File: src/rtl/dmem_controller.sv
// rtl/dmem_controller.sv - data-memory req/ack access controller with stall and timeout
//
// Turns the datapath's zero-latency DM port into a registered req/ack handshake
// toward a variable-latency memory, stalling the datapath until the access ends.
// Optional build macro: DMEM_ALIGN_CHECK_EN (rejects non-8-byte-aligned accesses).
//
// Ports:
//   clk, reset                     clock, synchronous active-high reset
//   DM_addr/DM_writeData           access address / store data from datapath
//   DM_writeEnable/DM_readEnable   store / load request from datapath
//   DM_readData                    registered load data to writeback
//   stall                          freezes PC and register writeback while high
//   mem_req/mem_we/mem_addr/mem_wdata  registered request toward memory
//   mem_ack/mem_rdata              one-cycle completion pulse and read data
//   bus_error                      one-cycle pulse when the memory never answers
//   misalign                       one-cycle pulse on a rejected misaligned access
module dmem_controller #(
  parameter int N       = 64,
  parameter int TIMEOUT = 16
) (
  input  logic         clk,
  input  logic         reset,
  input  logic [N-1:0] DM_addr,
  input  logic [N-1:0] DM_writeData,
  input  logic         DM_writeEnable,
  input  logic         DM_readEnable,
  output logic [N-1:0] DM_readData,
  output logic         stall,
  output logic         mem_req,
  output logic         mem_we,
  output logic [N-1:0] mem_addr,
  output logic [N-1:0] mem_wdata,
  input  logic         mem_ack,
  input  logic [N-1:0] mem_rdata,
  output logic         bus_error,
  output logic         misalign
);

  typedef enum logic [1:0] {S_IDLE, S_REQ, S_DONE} state_e;

  // Last counter value still allowed to wait for mem_ack.
  localparam logic [7:0] CNT_LAST = 8'(TIMEOUT - 1);

  state_e       state_q, state_d;
  logic [7:0]   cnt_q, cnt_d;
  logic         req_q, req_d;
  logic         we_q, we_d;
  logic [N-1:0] addr_q, addr_d;
  logic [N-1:0] wdata_q, wdata_d;
  logic [N-1:0] rdata_q, rdata_d;
  logic         be_q, be_d;
  logic         mis_q, mis_d;

  logic access;
  logic misaligned;

  assign access = DM_readEnable | DM_writeEnable;

`ifdef DMEM_ALIGN_CHECK_EN
  assign misaligned = (DM_addr[2:0] != 3'b000);
`else
  assign misaligned = 1'b0;
`endif

  // State register
  always_ff @(posedge clk) begin
    if (reset) begin
      state_q <= S_IDLE;
      cnt_q   <= '0;
      req_q   <= 1'b0;
      we_q    <= 1'b0;
      addr_q  <= '0;
      wdata_q <= '0;
      rdata_q <= '0;
      be_q    <= 1'b0;
      mis_q   <= 1'b0;
    end else begin
      state_q <= state_d;
      cnt_q   <= cnt_d;
      req_q   <= req_d;
      we_q    <= we_d;
      addr_q  <= addr_d;
      wdata_q <= wdata_d;
      rdata_q <= rdata_d;
      be_q    <= be_d;
      mis_q   <= mis_d;
    end
  end

  // Next-state and registered-output logic
  always_comb begin
    state_d = state_q;
    cnt_d   = cnt_q;
    req_d   = req_q;
    we_d    = we_q;
    addr_d  = addr_q;
    wdata_d = wdata_q;
    rdata_d = rdata_q;
    be_d    = 1'b0;
    mis_d   = 1'b0;
    case (state_q)
      S_IDLE: begin
        if (access) begin
          if (misaligned) begin
            // Rejected without touching memory; a misaligned load returns zero.
            mis_d   = 1'b1;
            state_d = S_DONE;
            if (!DM_writeEnable) rdata_d = '0;
          end else begin
            // Write enable dominates, so read+write together is a store.
            req_d   = 1'b1;
            we_d    = DM_writeEnable;
            addr_d  = DM_addr;
            wdata_d = DM_writeData;
            cnt_d   = '0;
            state_d = S_REQ;
          end
        end
      end
      S_REQ: begin
        cnt_d = cnt_q + 8'd1;
        // Ack is checked first so it wins over a timeout in the same cycle.
        if (mem_ack) begin
          req_d   = 1'b0;
          state_d = S_DONE;
          if (!we_q) rdata_d = mem_rdata;
        end else if (cnt_q == CNT_LAST) begin
          req_d   = 1'b0;
          be_d    = 1'b1;
          state_d = S_DONE;
          if (!we_q) rdata_d = '0;
        end
      end
      S_DONE: begin
        // Enables still high here belong to the retiring instruction.
        state_d = S_IDLE;
      end
      default: begin
        state_d = S_IDLE;
      end
    endcase
  end

  // Combinational outputs
  always_comb begin
    stall = 1'b0;
    case (state_q)
      S_IDLE:  stall = access;
      S_REQ:   stall = 1'b1;
      default: stall = 1'b0;
    endcase
  end

  assign mem_req     = req_q;
  assign mem_we      = we_q;
  assign mem_addr    = addr_q;
  assign mem_wdata   = wdata_q;
  assign DM_readData = rdata_q;
  assign bus_error   = be_q;
  assign misalign    = mis_q;

endmodule

File: config.mk
export PLATFORM = ihp-sg13g2
export DESIGN_NAME = dmem_controller
export DESIGN_NICKNAME = d
export VERILOG_FILES = /design/src/rtl/dmem_controller.sv
export SDC_FILE = /design/constraint.sdc
export NUM_CORES = 1
export LEC_CHECK = 0
export ABC_CLOCK_PERIOD_IN_PS = 1000
export BUFFER_PORTS_ARGS = -buffer_cell sg13g2_buf_4
export CORE_ASPECT_RATIO = 0.75
export CORE_MARGIN = 18
export CORE_UTILIZATION = 45
export DETAILED_ROUTE_END_ITERATION = 8
export GPL_TIMING_DRIVEN = 1
export PLACE_DENSITY = 0.81
export SYNTH_ARGS = -nofsm -noshare
export SYNTH_HDL_FRONTEND = slang
export SYNTH_SLANG_ARGS = --single-unit
File: constraint.sdc
create_clock -name clk -period 1 [get_ports clk]
set_input_delay 0.2 -clock clk [delete_from_list [all_inputs] [get_ports clk]]
set_output_delay 0.2 -clock clk [all_outputs]
set_load 0.03 [all_outputs]
# Word level (Yosys, flattened, before mapping)
# Cells that the tools add are included.
dict set report totals {
  out_inout_bits 197
  inputBits 197
  regBits 205
}
dict set report op_classes {
  reduce_logical 9
  add_sub_neg 1
  bitwise 3
  eq_ne 4
  n_mux 16
}
# operator count
set ops {}
lappend ops {{64-bit 2-to-1 mux} 4}
lappend ops {{8-bit one-hot mux with 2 select lines} 1}
lappend ops {{8-bit by 1-bit adder with 8-bit output (second input constant)} 1}
lappend ops {{8-bit by 4-bit equality test with 1-bit output (second input constant)} 1}
lappend ops {{8-bit 2-to-1 mux} 1}
lappend ops {{2-bit 2-to-1 mux} 3}
lappend ops {{2-bit AND reduction} 3}
lappend ops {{3-bit AND reduction} 2}
lappend ops {{1-bit 2-to-1 mux} 4}
lappend ops {{1-bit one-hot mux with 2 select lines} 2}
lappend ops {{2-bit one-hot mux with 2 select lines} 1}
lappend ops {{2-bit nonzero test} 2}
lappend ops {{3-bit inequality test (second input constant)} 1}
lappend ops {{3-bit OR reduction} 1}
lappend ops {{2-bit by 1-bit equality test with 1-bit output (second input constant)} 1}
lappend ops {{2-bit logical NOT} 1}
lappend ops {{2-bit inequality test (second input constant)} 1}
lappend ops {{1-bit inverter} 2}
lappend ops {{1-bit bitwise OR} 1}

# Logic depth before layout (Yosys ltp)
# Gate-level depths: netlist of run 1.
dict set report logic_depth {
  ltp_word 4
  ltp_mapped 7
}

# Worst setup path before layout of run 1
# No wires, ideal clock.
dict set report synth_path {
  kind {reg2reg}
  start {reg cnt_q[2]}
  end {reg rdata_q[36], in the netlist DM_readData[36]}
  path_buffers 3
  arrival_time_ns 0.863
  path_stages_with_launch 8
  required_ns 0.874
  synth_period_minus_slack_ns 0.989
  setup_slack_ns 0.011
  cell_sequence {dfrbpq_1 > and4_1 > buf_2 > a21oi_2 > buf_4 > buf_8 > o21ai_1 > a21oi_1}
}
dict set report synth_via {
  elab_chain_cells 3
}
# item line_no
set synth_rtl {}
lappend synth_rtl {{start: declaration} 45} ;# logic [7:0] cnt_q, cnt_d;
lappend synth_rtl {{start signal: assignment} 79} ;# cnt_q <= cnt_d;
lappend synth_rtl {{8-bit by 4-bit equality test with 1-bit output} 127} ;# end else if (cnt_q == CNT_LAST) begin
lappend synth_rtl {{2-bit nonzero test (no source line)} -}
lappend synth_rtl {{3-bit AND reduction (no source line)} -}
lappend synth_rtl {{end signal: assignment} 84} ;# rdata_q <= rdata_d;
lappend synth_rtl {{end: declaration} 50} ;# logic [N-1:0] rdata_q, rdata_d;
# No other way between the ends.
# A chain may end at the register's enable or synchronous reset.

# Worst setup path in the final report of run 1
dict set report layout_path {
  start {reg cnt_q[7]}
  end {reg rdata_q[19], in the netlist DM_readData[19]}
}
# The elaborated chain is that of the path after synthesis.

==> results of run 1 <==
cell usage after synthesis:
master and number:
or3_1 2, a21oi_1 198, a22oi_1 3, a21oi_2 1, nand4_1 2, buf_2 39, nand2_1 325, tiehi 1
buf_1 32, nor2_1 6, or4_1 1, o21ai_1 65, mux2_1 1, buf_8 6, and4_1 1, nor4_1 3
buf_4 2, nand2b_2 1, and2_1 3, inv_1 6, dfrbpq_1 205, or2_1 2, nand3_1 1, nor3_1 11
xnor2_1 4, tielo 1, nor4_2 1
sequential cells by signal (all words and copies together) (netlist names):
signal	count
mem_addr	64
bus_error	1
mem_wdata	64
DM_readData	64
mem_we	1
state_q	2
cnt_q	8
mem_req	1
worst max-delay path by stage:
| stage | to | from | slack (ns) | depth (start not counted) |
|---|---|---|---|---|
| 6_report | DM_readData[19] | cnt_q[7] | -0.07 | 6 |
| 4_1_cts | DM_readData[60] | cnt_q[6] | -0.08 | 6 |
| 2_1_floorplan | DM_readData[36] | cnt_q[2] | 0.01 | 7 |
| 5_1_grt | DM_readData[59] | cnt_q[7] | -0.14 | 6 |
| 3_3_place_gp | mem_addr[17] | DM_writeEnable | -0.08 | 7 |
| 3_5_place_dp | mem_addr[53] | DM_writeEnable | -0.23 | 8 |
routing by layer:
| metal | GRT usage [%] | wire length [um] | up-vias |
|---|---|---|---|
| Metal5 | 0 | 0 | - |
| Metal4 | 0 | 757 | 0 |
| Metal3 | 19.8 | 22600 | 149 |
| Metal1 | - | - | 4481 |
| Metal2 | 26.2 | 26000 | 4133 |
metrics by stage:
step	std cells	TNS, ns	hold slack (ns)	worst slack [ns]
3_5_place_dp	1598	-14.90	0.288	-0.227
6_report	1647	-3.49	0.0539	-0.0658
2_1_floorplan	1127	0	0.261	0.0113
4_1_cts	1638	-2.36	0.0433	-0.0780
3_3_place_gp	1596	-5.11	0.286	-0.0802
5_1_grt	1647	-12.88	0.0411	-0.135
cell families (layout without fill, tap and decap cells):
| group | count (synthesis) | after routing |
|---|---|---|
| and+or+nand+nor | 359 | 359 |
| AOI/OAI and AO/OA | 267 | 267 |
| DFF | 205 | 205 |
| buffers and inverters | 85 | 605 |
| xor gates and xnor gates | 4 | 4 |
| other | 2 | 206 |
| muxes | 1 | 1 |
final cells by class:
cell class / instances / area, um2 / area share, %
clock buffers: 34 / 1410 / 5.07
flip-flops and latches: 205 / 10100 / 36.1
multi-input cells: 631 / 6080 / 21.8
repair buffers: 565 / 8790 / 31.5
inverters: 6 / 34.5 / 0.124
tie cells: 206 / 1500 / 5.37
power by group through the flow:
stage / sequential, mW / clock (mW) / combinational (mW)
3_3_place_gp: 12.0 / 0 / 3.03
2_1_floorplan: 12.4 / 0 / 0.859
5_1_grt: 12.0 / 7.25 / 4.02
6_report: 12.0 / 6.92 / 3.80
4_1_cts: 12.0 / 6.92 / 3.19
3_5_place_dp: 12.0 / 0 / 3.08
repair_timing:
item,4_1_cts,5_1_grt
endpoints found under the setup margin,96,177
setup buffers,6,11
resized for setup,35,242
pin swaps,26,104
==> impl_metrics.yaml, run 1 <==
synth:
  ys_warn_count: 1
  ys_top_cells_by_area: "dfrbpq_1 (63%), nand2_1 (15%), a21oi_1 (11%)"
  yosysTopAreaCell: "dfrbpq_1"
  ys_seq_area_share_pct: 62.5
  syn_avg_cell_area_um2: 17.4
  synth_top_area_share_pct: 62.5
  yosys.area_share.simple_pct: 16.8
  syn_inst: 923
  synth_cell_types: 27
  synthMuxAreaShare_pct: 0.113
  synth_comb_area_leader: "simple AND/OR/NAND/NOR gates"
  ys_ff_latch: 205
  synth-compound-area-share_pct: 15.2
  syn_area_um2: 16100
  synthXorXnorAreaFrac_pct: 0.362
drt:
  antenna_left: 0
  wire_per_inst_um: 30.0
  routed_via_density: 5.32
  firstDrtPassIters: 4
  drtIter0Drc: 505
  routed_wl_um: 49300
  via_count: 8763
  drc: 0
floorplanning:
  die_h_um: 200
  start_util_pct: 45.4
  core_area_um2: 35300
  die_x_um: 254
  die-area_um2: 50700
  tapCellCount: 0
  io_pins: 394
  rows: 43
cells_and_area:
  fin_util_pct: 78.8
  syn_to_final_growth_pct: 73.5
  final_cell_area_um2: 27900
  n_fill_cell: 1280
  final_cell_mix: "buf_4 (406), nand2_1 (231), tiehi (205)"
  final_nets: 1843
  drive_above_1_share_pct: 45.0
  n_antenna_cell: 0
  layout_commonest_cell: "buf_4"
setup_path:
  crit_arrival_ns: 1.23
  cpMaxStageDelayCell: "nor4_2"
  r2r-start: "cnt_q[7]"
  worstSetupEndpointType: "register"
  cp.required_ns: 1.17
  crit_chain: "nor4_2 > a21oi_2 > buf_8 > buf_16 > o21ai_1 > a21oi_1"
  start_kind: "register"
  r2r_end: "DM_readData[19]"
  ff2ff_path_depth: 6
  critPathKind: "reg -> reg"
  worstPathMaxFanout: 7
  regToRegSetupSlack_ns: -0.07
  crit_family: "compound AO/OA/AOI/OAI gates"
  max_stage_delay_ns: 0.20
  crit_buf_inv: 2
clock_tree:
  tritoncts: "built"
  clkTransAtPathRegs_ns: 0.03
  clock_path_buffers: 3
  cts.sinks: 205
  insertion_delay_ns: 0.30
  hold_buffers: 0
  cts_buffers: 31
  cts_root_buf: "buf_8"
  htree_levels: 2
outcome:
  violations: "setup timing"
  status: "complete, but fails checks"
sta:
  drv_fanout: 0
  worst_pin_slew_ns: 0.243
  relSlewSlack_pct: 90.3
  drv_slew: 0
  setup_viol: 143
  fin_crit_ns: 1.07
  worst_slack_ns: -0.0658
  skew_ns: 0.00723
  clock.fmax_mhz: 938
  post-route-period-util_pct: 107
  grt_setup_unrepaired: "yes"
  hold_viol: 0
min_path:
  whs_endpoint: "bus_error"
  hold_depth: 2
  min-delay-start: "mem_ack"
  timing.hold.worst.class: "in -> reg"
global_route:
  grt_pass1_wl_um: 66400
  grt_pass1_vias: 9109
  grt_max_degree: 9
  grtUsageTotal_pct: 11.3
  grt_overflow: 0
  grt_antenna_before_repair: 0
power:
  p_switching_mw: 4.54
  switching_share_pct: 20.0
  p_seq_share_pct: 52.8
  powerDensity_nw_per_um2: 816
  p_clk_share_pct: 30.4
  pwr-share-comb_pct: 16.7
  intPower_mw: 18.2
  worst_ir_drop_vdd_v: 0.0453
  p_leak_nw: 779
  finalPower_mw: 22.7
place:
  port_buffers: 392
  place_area_um2: 24600
  dp_hpwl_um: 36800
  globalplace.congestion: 0.622
job:
  cap_violations: 0
No activity file was read; power rests on OpenSTA's default activity.
==> run 2: changes to the inputs <==
==> constraint.sdc (replaced) <==
create_clock -name clk -period 1 [get_ports clk]
set_input_delay 0.2 -clock clk [delete_from_list [all_inputs] [get_ports clk]]
set_output_delay 0.2 -clock clk [all_outputs]
set_load 0.05 [all_outputs]
==> impl_metrics.yaml, run 2 (synthesis gave the netlist of run 1 again) <==
power:
  p_switching_mw: 5.05
  p_clk_share_pct: 29.8
  intPower_mw: 18.3
  powerDensity_nw_per_um2: 825
  finalPower_mw: 23.3
  p_seq_share_pct: 51.4
  p_leak_nw: 771
  switching_share_pct: 21.6
  worst_ir_drop_vdd_v: 0.0157
  pwr-share-comb_pct: 18.8
setup_path:
  crit_chain: "and4_1 > a21oi_2 > buf_2 > buf_8 > buf_8 > o21ai_1 > a21oi_1"
  r2r_end: "DM_readData[47]"
  crit_path_end: "DM_readData[47]"
  regToRegSetupSlack_ns: -0.11
  crit_arrival_ns: 1.29
  crit_family: "compound AO/OA/AOI/OAI gates"
  r2r-start: "cnt_q[3]"
  critPathKind: "reg -> reg"
  worstSetupEndpointType: "register"
  crit_buf_inv: 3
  path_common_cell: "buf_8"
  start_kind: "register"
  cpMaxStageDelayCell: "and4_1"
  ff2ff_path_depth: 7
  startpoint: "cnt_q[3]"
  max_stage_delay_ns: 0.20
  worstPathMaxFanout: 7
  cp.required_ns: 1.18
  path_depth: 7
floorplanning:
  die_h_um: 200
  die-area_um2: 50700
  core_area_um2: 35300
  io_pins: 394
  start_util_pct: 45.4
  die_x_um: 254
  rows: 43
  tapCellCount: 0
drt:
  wire_per_inst_um: 32.2
  routed_via_density: 5.49
  drtIter0Drc: 623
  drc: 0
  antenna_left: 0
  via_count: 9076
  routed_wl_um: 53200
  firstDrtPassIters: 5
cells_and_area:
  drive_above_1_share_pct: 47.2
  final_nets: 1849
  n_antenna_cell: 0
  n_fill_cell: 1221
  layout_commonest_cell: "buf_4"
  syn_to_final_growth_pct: 76.3
  final_cell_mix: "buf_4 (399), tiehi (205), nand2_1 (205)"
  finalNonFillerCells: 1653
global_route:
  grt_antenna_before_repair: 0
  grt_pass1_wl_um: 70300
  grt_max_degree: 9
  grt_pass1_vias: 9292
  grtUsageTotal_pct: 12.0
  grt_overflow: 0
place:
  placed_cells: 1599
  dp_hpwl_um: 36800
  globalplace.congestion: 0.622
  port_buffers: 392
sta:
  drv_fanout: 0
  post-route-period-util_pct: 111
  relSlewSlack_pct: 89.9
  setup_viol: 151
  drv_slew: 0
  skew_ns: 0.00852
  hold_viol: 0
  worst_slack_ns: -0.115
  worst_pin_slew_ns: 0.253
  fin_crit_ns: 1.11
  clock.fmax_mhz: 897
  grt_setup_unrepaired: "yes"
clock_tree:
  htree_levels: 2
  hold_buffers: 0
  cts_root_buf: "buf_8"
  clkTransAtPathRegs_ns: 0.03
  clock_path_buffers: 3
  insertion_delay_ns: 0.30
  cts_buffers: 31
  tritoncts: "built"
  cts.sinks: 205
outcome:
  violations: "setup timing"
  status: "complete, but fails checks"
min_path:
  timing.hold.worst.class: "in -> reg"
job:
  cap_violations: 0
run 2: changes by cell type in the layout (fill, tap and decap cells not counted), moves of 6 or more:
| cell | previous run | this run |
|---|---|---|
| a21oi_1 | 113 | 99 |
| buf_4 | 406 | 399 |
| nand2_2 | 94 | 120 |
| nand2_1 | 231 | 205 |
| buf_16 | 52 | 58 |
| a21oi_2 | 86 | 100 |
run 2: area by class of cell:
cell class,instances,area (um2),share of cell area (%)
Clock buffer,34,1410,4.99
Inverter,6,34.5,0.122
Multi-Input combinational cell,631,6250,22.1
Sequential cell,205,10100,35.5
Tie cell,206,1500,5.28
Timing Repair Buffer,571,9070,32.0
run 2: metrics by stage:
stage	hold slack (ns)	cell area (um2)	worst slack, ns	setup TNS, ns	util (%)
2_1_floorplan	0.261	17500	0.0113	0	-
3_3_place_gp	0.286	24600	-0.0779	-4.95	69.5
3_5_place_dp	0.288	24600	-0.233	-14.28	69.5
4_1_cts	0.0347	26800	-0.0648	-2.14	76.0
5_1_grt	0.0305	28300	-0.160	-15.07	80.1
6_report	0.0513	28300	-0.115	-6.89	80.1
run 2: metal layers:
metal / part of all wire, % / wire length [um] / vias up / global-route usage, %
Metal1: - / - / 4486 / -
Metal2: 52 / 27800 / 4333 / 28.7
Metal3: 45 / 23800 / 255 / 20.2
Metal4: 3.0 / 1590 / 2 / 0
Metal5: 0.0019 / 1 / - / 0
run 2: timing repair:
action | CTS | global route
resized for setup | 122 | 206
pin swaps | 86 | 90
setup buffers | 9 | 15
endpoints found under the setup margin | 133 | 189
run 2: worst min path at each step:
stage,from,endpoint,slack (ns),depth (start not counted)
2_1_floorplan,mem_ack,bus_error,0.26,1
3_3_place_gp,mem_wdata[60],mem_wdata[60],0.29,2
6_report,mem_ack,bus_error,0.05,2
5_1_grt,mem_ack,bus_error,0.03,2
3_5_place_dp,mem_addr[38],mem_addr[38],0.29,2
4_1_cts,mem_ack,bus_error,0.03,2
run 2: power groups by stage:
stage                     Combinational, mW  Sequential, mW  Clock [mW]
after global routing                   4.58            12.0        7.26
final                                  4.38            12.0        6.95
after floorplan                       0.864            12.8           0
after global placement                 3.41            12.0           0
after CTS                              3.74            12.0        6.92
after detailed placement               3.46            12.0           0
==> run 3: changes to the inputs <==
- CORE_ASPECT_RATIO: 0.75 -> default
- SKIP_CTS_REPAIR_TIMING: default -> 1
==> impl_metrics.yaml, run 3 (synthesis gave the netlist of run 1 again) <==
outcome:
  status: "complete, but fails checks"
  violations: "setup timing"
floorplanning:
  tapCellCount: 0
  die_x_um: 225
  die_h_um: 225
  io_pins: 394
  start_util_pct: 46.0
  die-area_um2: 50600
  rows: 49
  core_area_um2: 34900
setup_path:
  cp.required_ns: 0.80
  regToRegSetupSlack_ns: -0.11
  r2r_end: "DM_readData[31]"
  path_common_cell: "buf_8"
  start_kind: "register"
  crit_arrival_ns: 0.92
  r2r-start: "state_q[0]"
  cpMaxStageDelayCell: "dfrbpq_2"
  worstPathMaxFanout: 4
  crit_chain: "buf_8 > nor3_2 > or2_1 > inv_2 > buf_8"
  crit_family: "buffers and inverters"
  worstSetupEndpointType: "output pin"
  crit_buf_inv: 3
  ff2ff_path_depth: 7
  path_depth: 5
  max_stage_delay_ns: 0.20
  critPathKind: "reg -> out"
min_path:
  min-delay-start: "DM_writeData[27]"
  hold_depth: 3
  timing.hold.worst.class: "in -> reg"
  whs_endpoint: "mem_wdata[27]"
sta:
  skew_ns: 0.00858
  drv_slew: 0
  worst_slack_ns: -0.121
  relSlewSlack_pct: 90.8
  hold_viol: 0
  timing.hold.ws_ns: 0.0660
  grt_setup_unrepaired: "yes"
  drv_fanout: 0
  post-route-period-util_pct: 112
  fin_crit_ns: 1.12
  clock.fmax_mhz: 892
  worst_pin_slew_ns: 0.231
  tns_ns: -9.14
  setup_viol: 177
place:
  globalplace.congestion: 0.633
  port_buffers: 392
  dp_hpwl_um: 37300
  placed_cells: 1607
  place_area_um2: 24500
  dpl_worst_slack_ns: -0.304
clock_tree:
  htree_levels: 2
  cts.sinks: 205
  insertion_delay_ns: 0.30
  clkTransAtPathRegs_ns: 0.03
  tritoncts: "built"
  clock_path_buffers: 3
  cts_root_buf: "buf_8"
  cts_buffers: 31
global_route:
  grt_max_degree: 9
  grt_overflow: 0
  grt_pass1_wl_um: 66600
  grt_pass1_vias: 8819
  grtUsageTotal_pct: 11.4
  grt_antenna_before_repair: 0
drt:
  wire_per_inst_um: 31.6
  wirelength_metal2_um: 28300
  drtIter0Drc: 546
  firstDrtPassIters: 4
  metal4_length_um: 1320
  highest_layer: "Metal4"
  metal3WireLength_um: 23100
  via_count: 9078
  antenna_left: 0
  routed_wl_um: 52700
  drc: 0
  routed_via_density: 5.44
cells_and_area:
  final_cell_mix: "buf_4 (411), tiehi (205), dfrbpq_1 (201)"
  final_cell_area_um2: 28900
  finalNonFillerCells: 1670
  n_antenna_cell: 0
  layout_commonest_cell: "buf_4"
  fin_util_pct: 82.6
  final_nets: 1866
  syn_to_final_growth_pct: 79.7
  drive_above_1_share_pct: 49.6
power:
  p_leak_nw: 729
  finalPower_mw: 23.6
  worst_ir_drop_vdd_v: 0.0142
  powerDensity_nw_per_um2: 816
job:
  cap_violations: 0
-- run 3: layout make-up --
class / instances / area [um2]
sequential: 205 / 10100
timing repair buffer: 588 / 9440
multi-input combinational: 631 / 6420
fill: 1113 / 6090
tie: 206 / 1500
clock buffer: 34 / 1410
inverter: 6 / 34.5
-- run 3: metal layers --
| metal | global-route usage (%) | vias to the layer above |
|---|---|---|
| Metal5 | 0 | - |
| Metal4 | 0.0606 | 0 |
| Metal3 | 18.8 | 229 |
| Metal2 | 27.5 | 4324 |
| Metal1 | - | 4525 |
-- run 3: worst max-delay path by stage --
stage | endpoint | slack, ns | start
after floorplan | DM_readData[36] | 0.01 | cnt_q[2]
after global placement | mem_wdata[17] | -0.11 | DM_writeEnable
after detailed placement | mem_wdata[22] | -0.30 | DM_readEnable
after CTS | mem_wdata[22] | -0.22 | state_q[1]
after global routing | stall | -0.18 | state_q[0]
final | stall | -0.12 | state_q[0]
-- run 3: report_power, final --
part | switching, mW | total, mW | internal, mW
sequential | 0.242 | 12.0 | 11.8
clock | 2.45 | 6.93 | 4.48
combinational | 2.39 | 4.62 | 2.24
-- run 3: tightest hold or removal path, stage by stage --
cell and delay, ns:
buf_4 0.06, nand2_2 0.03, a21oi_1 0.04
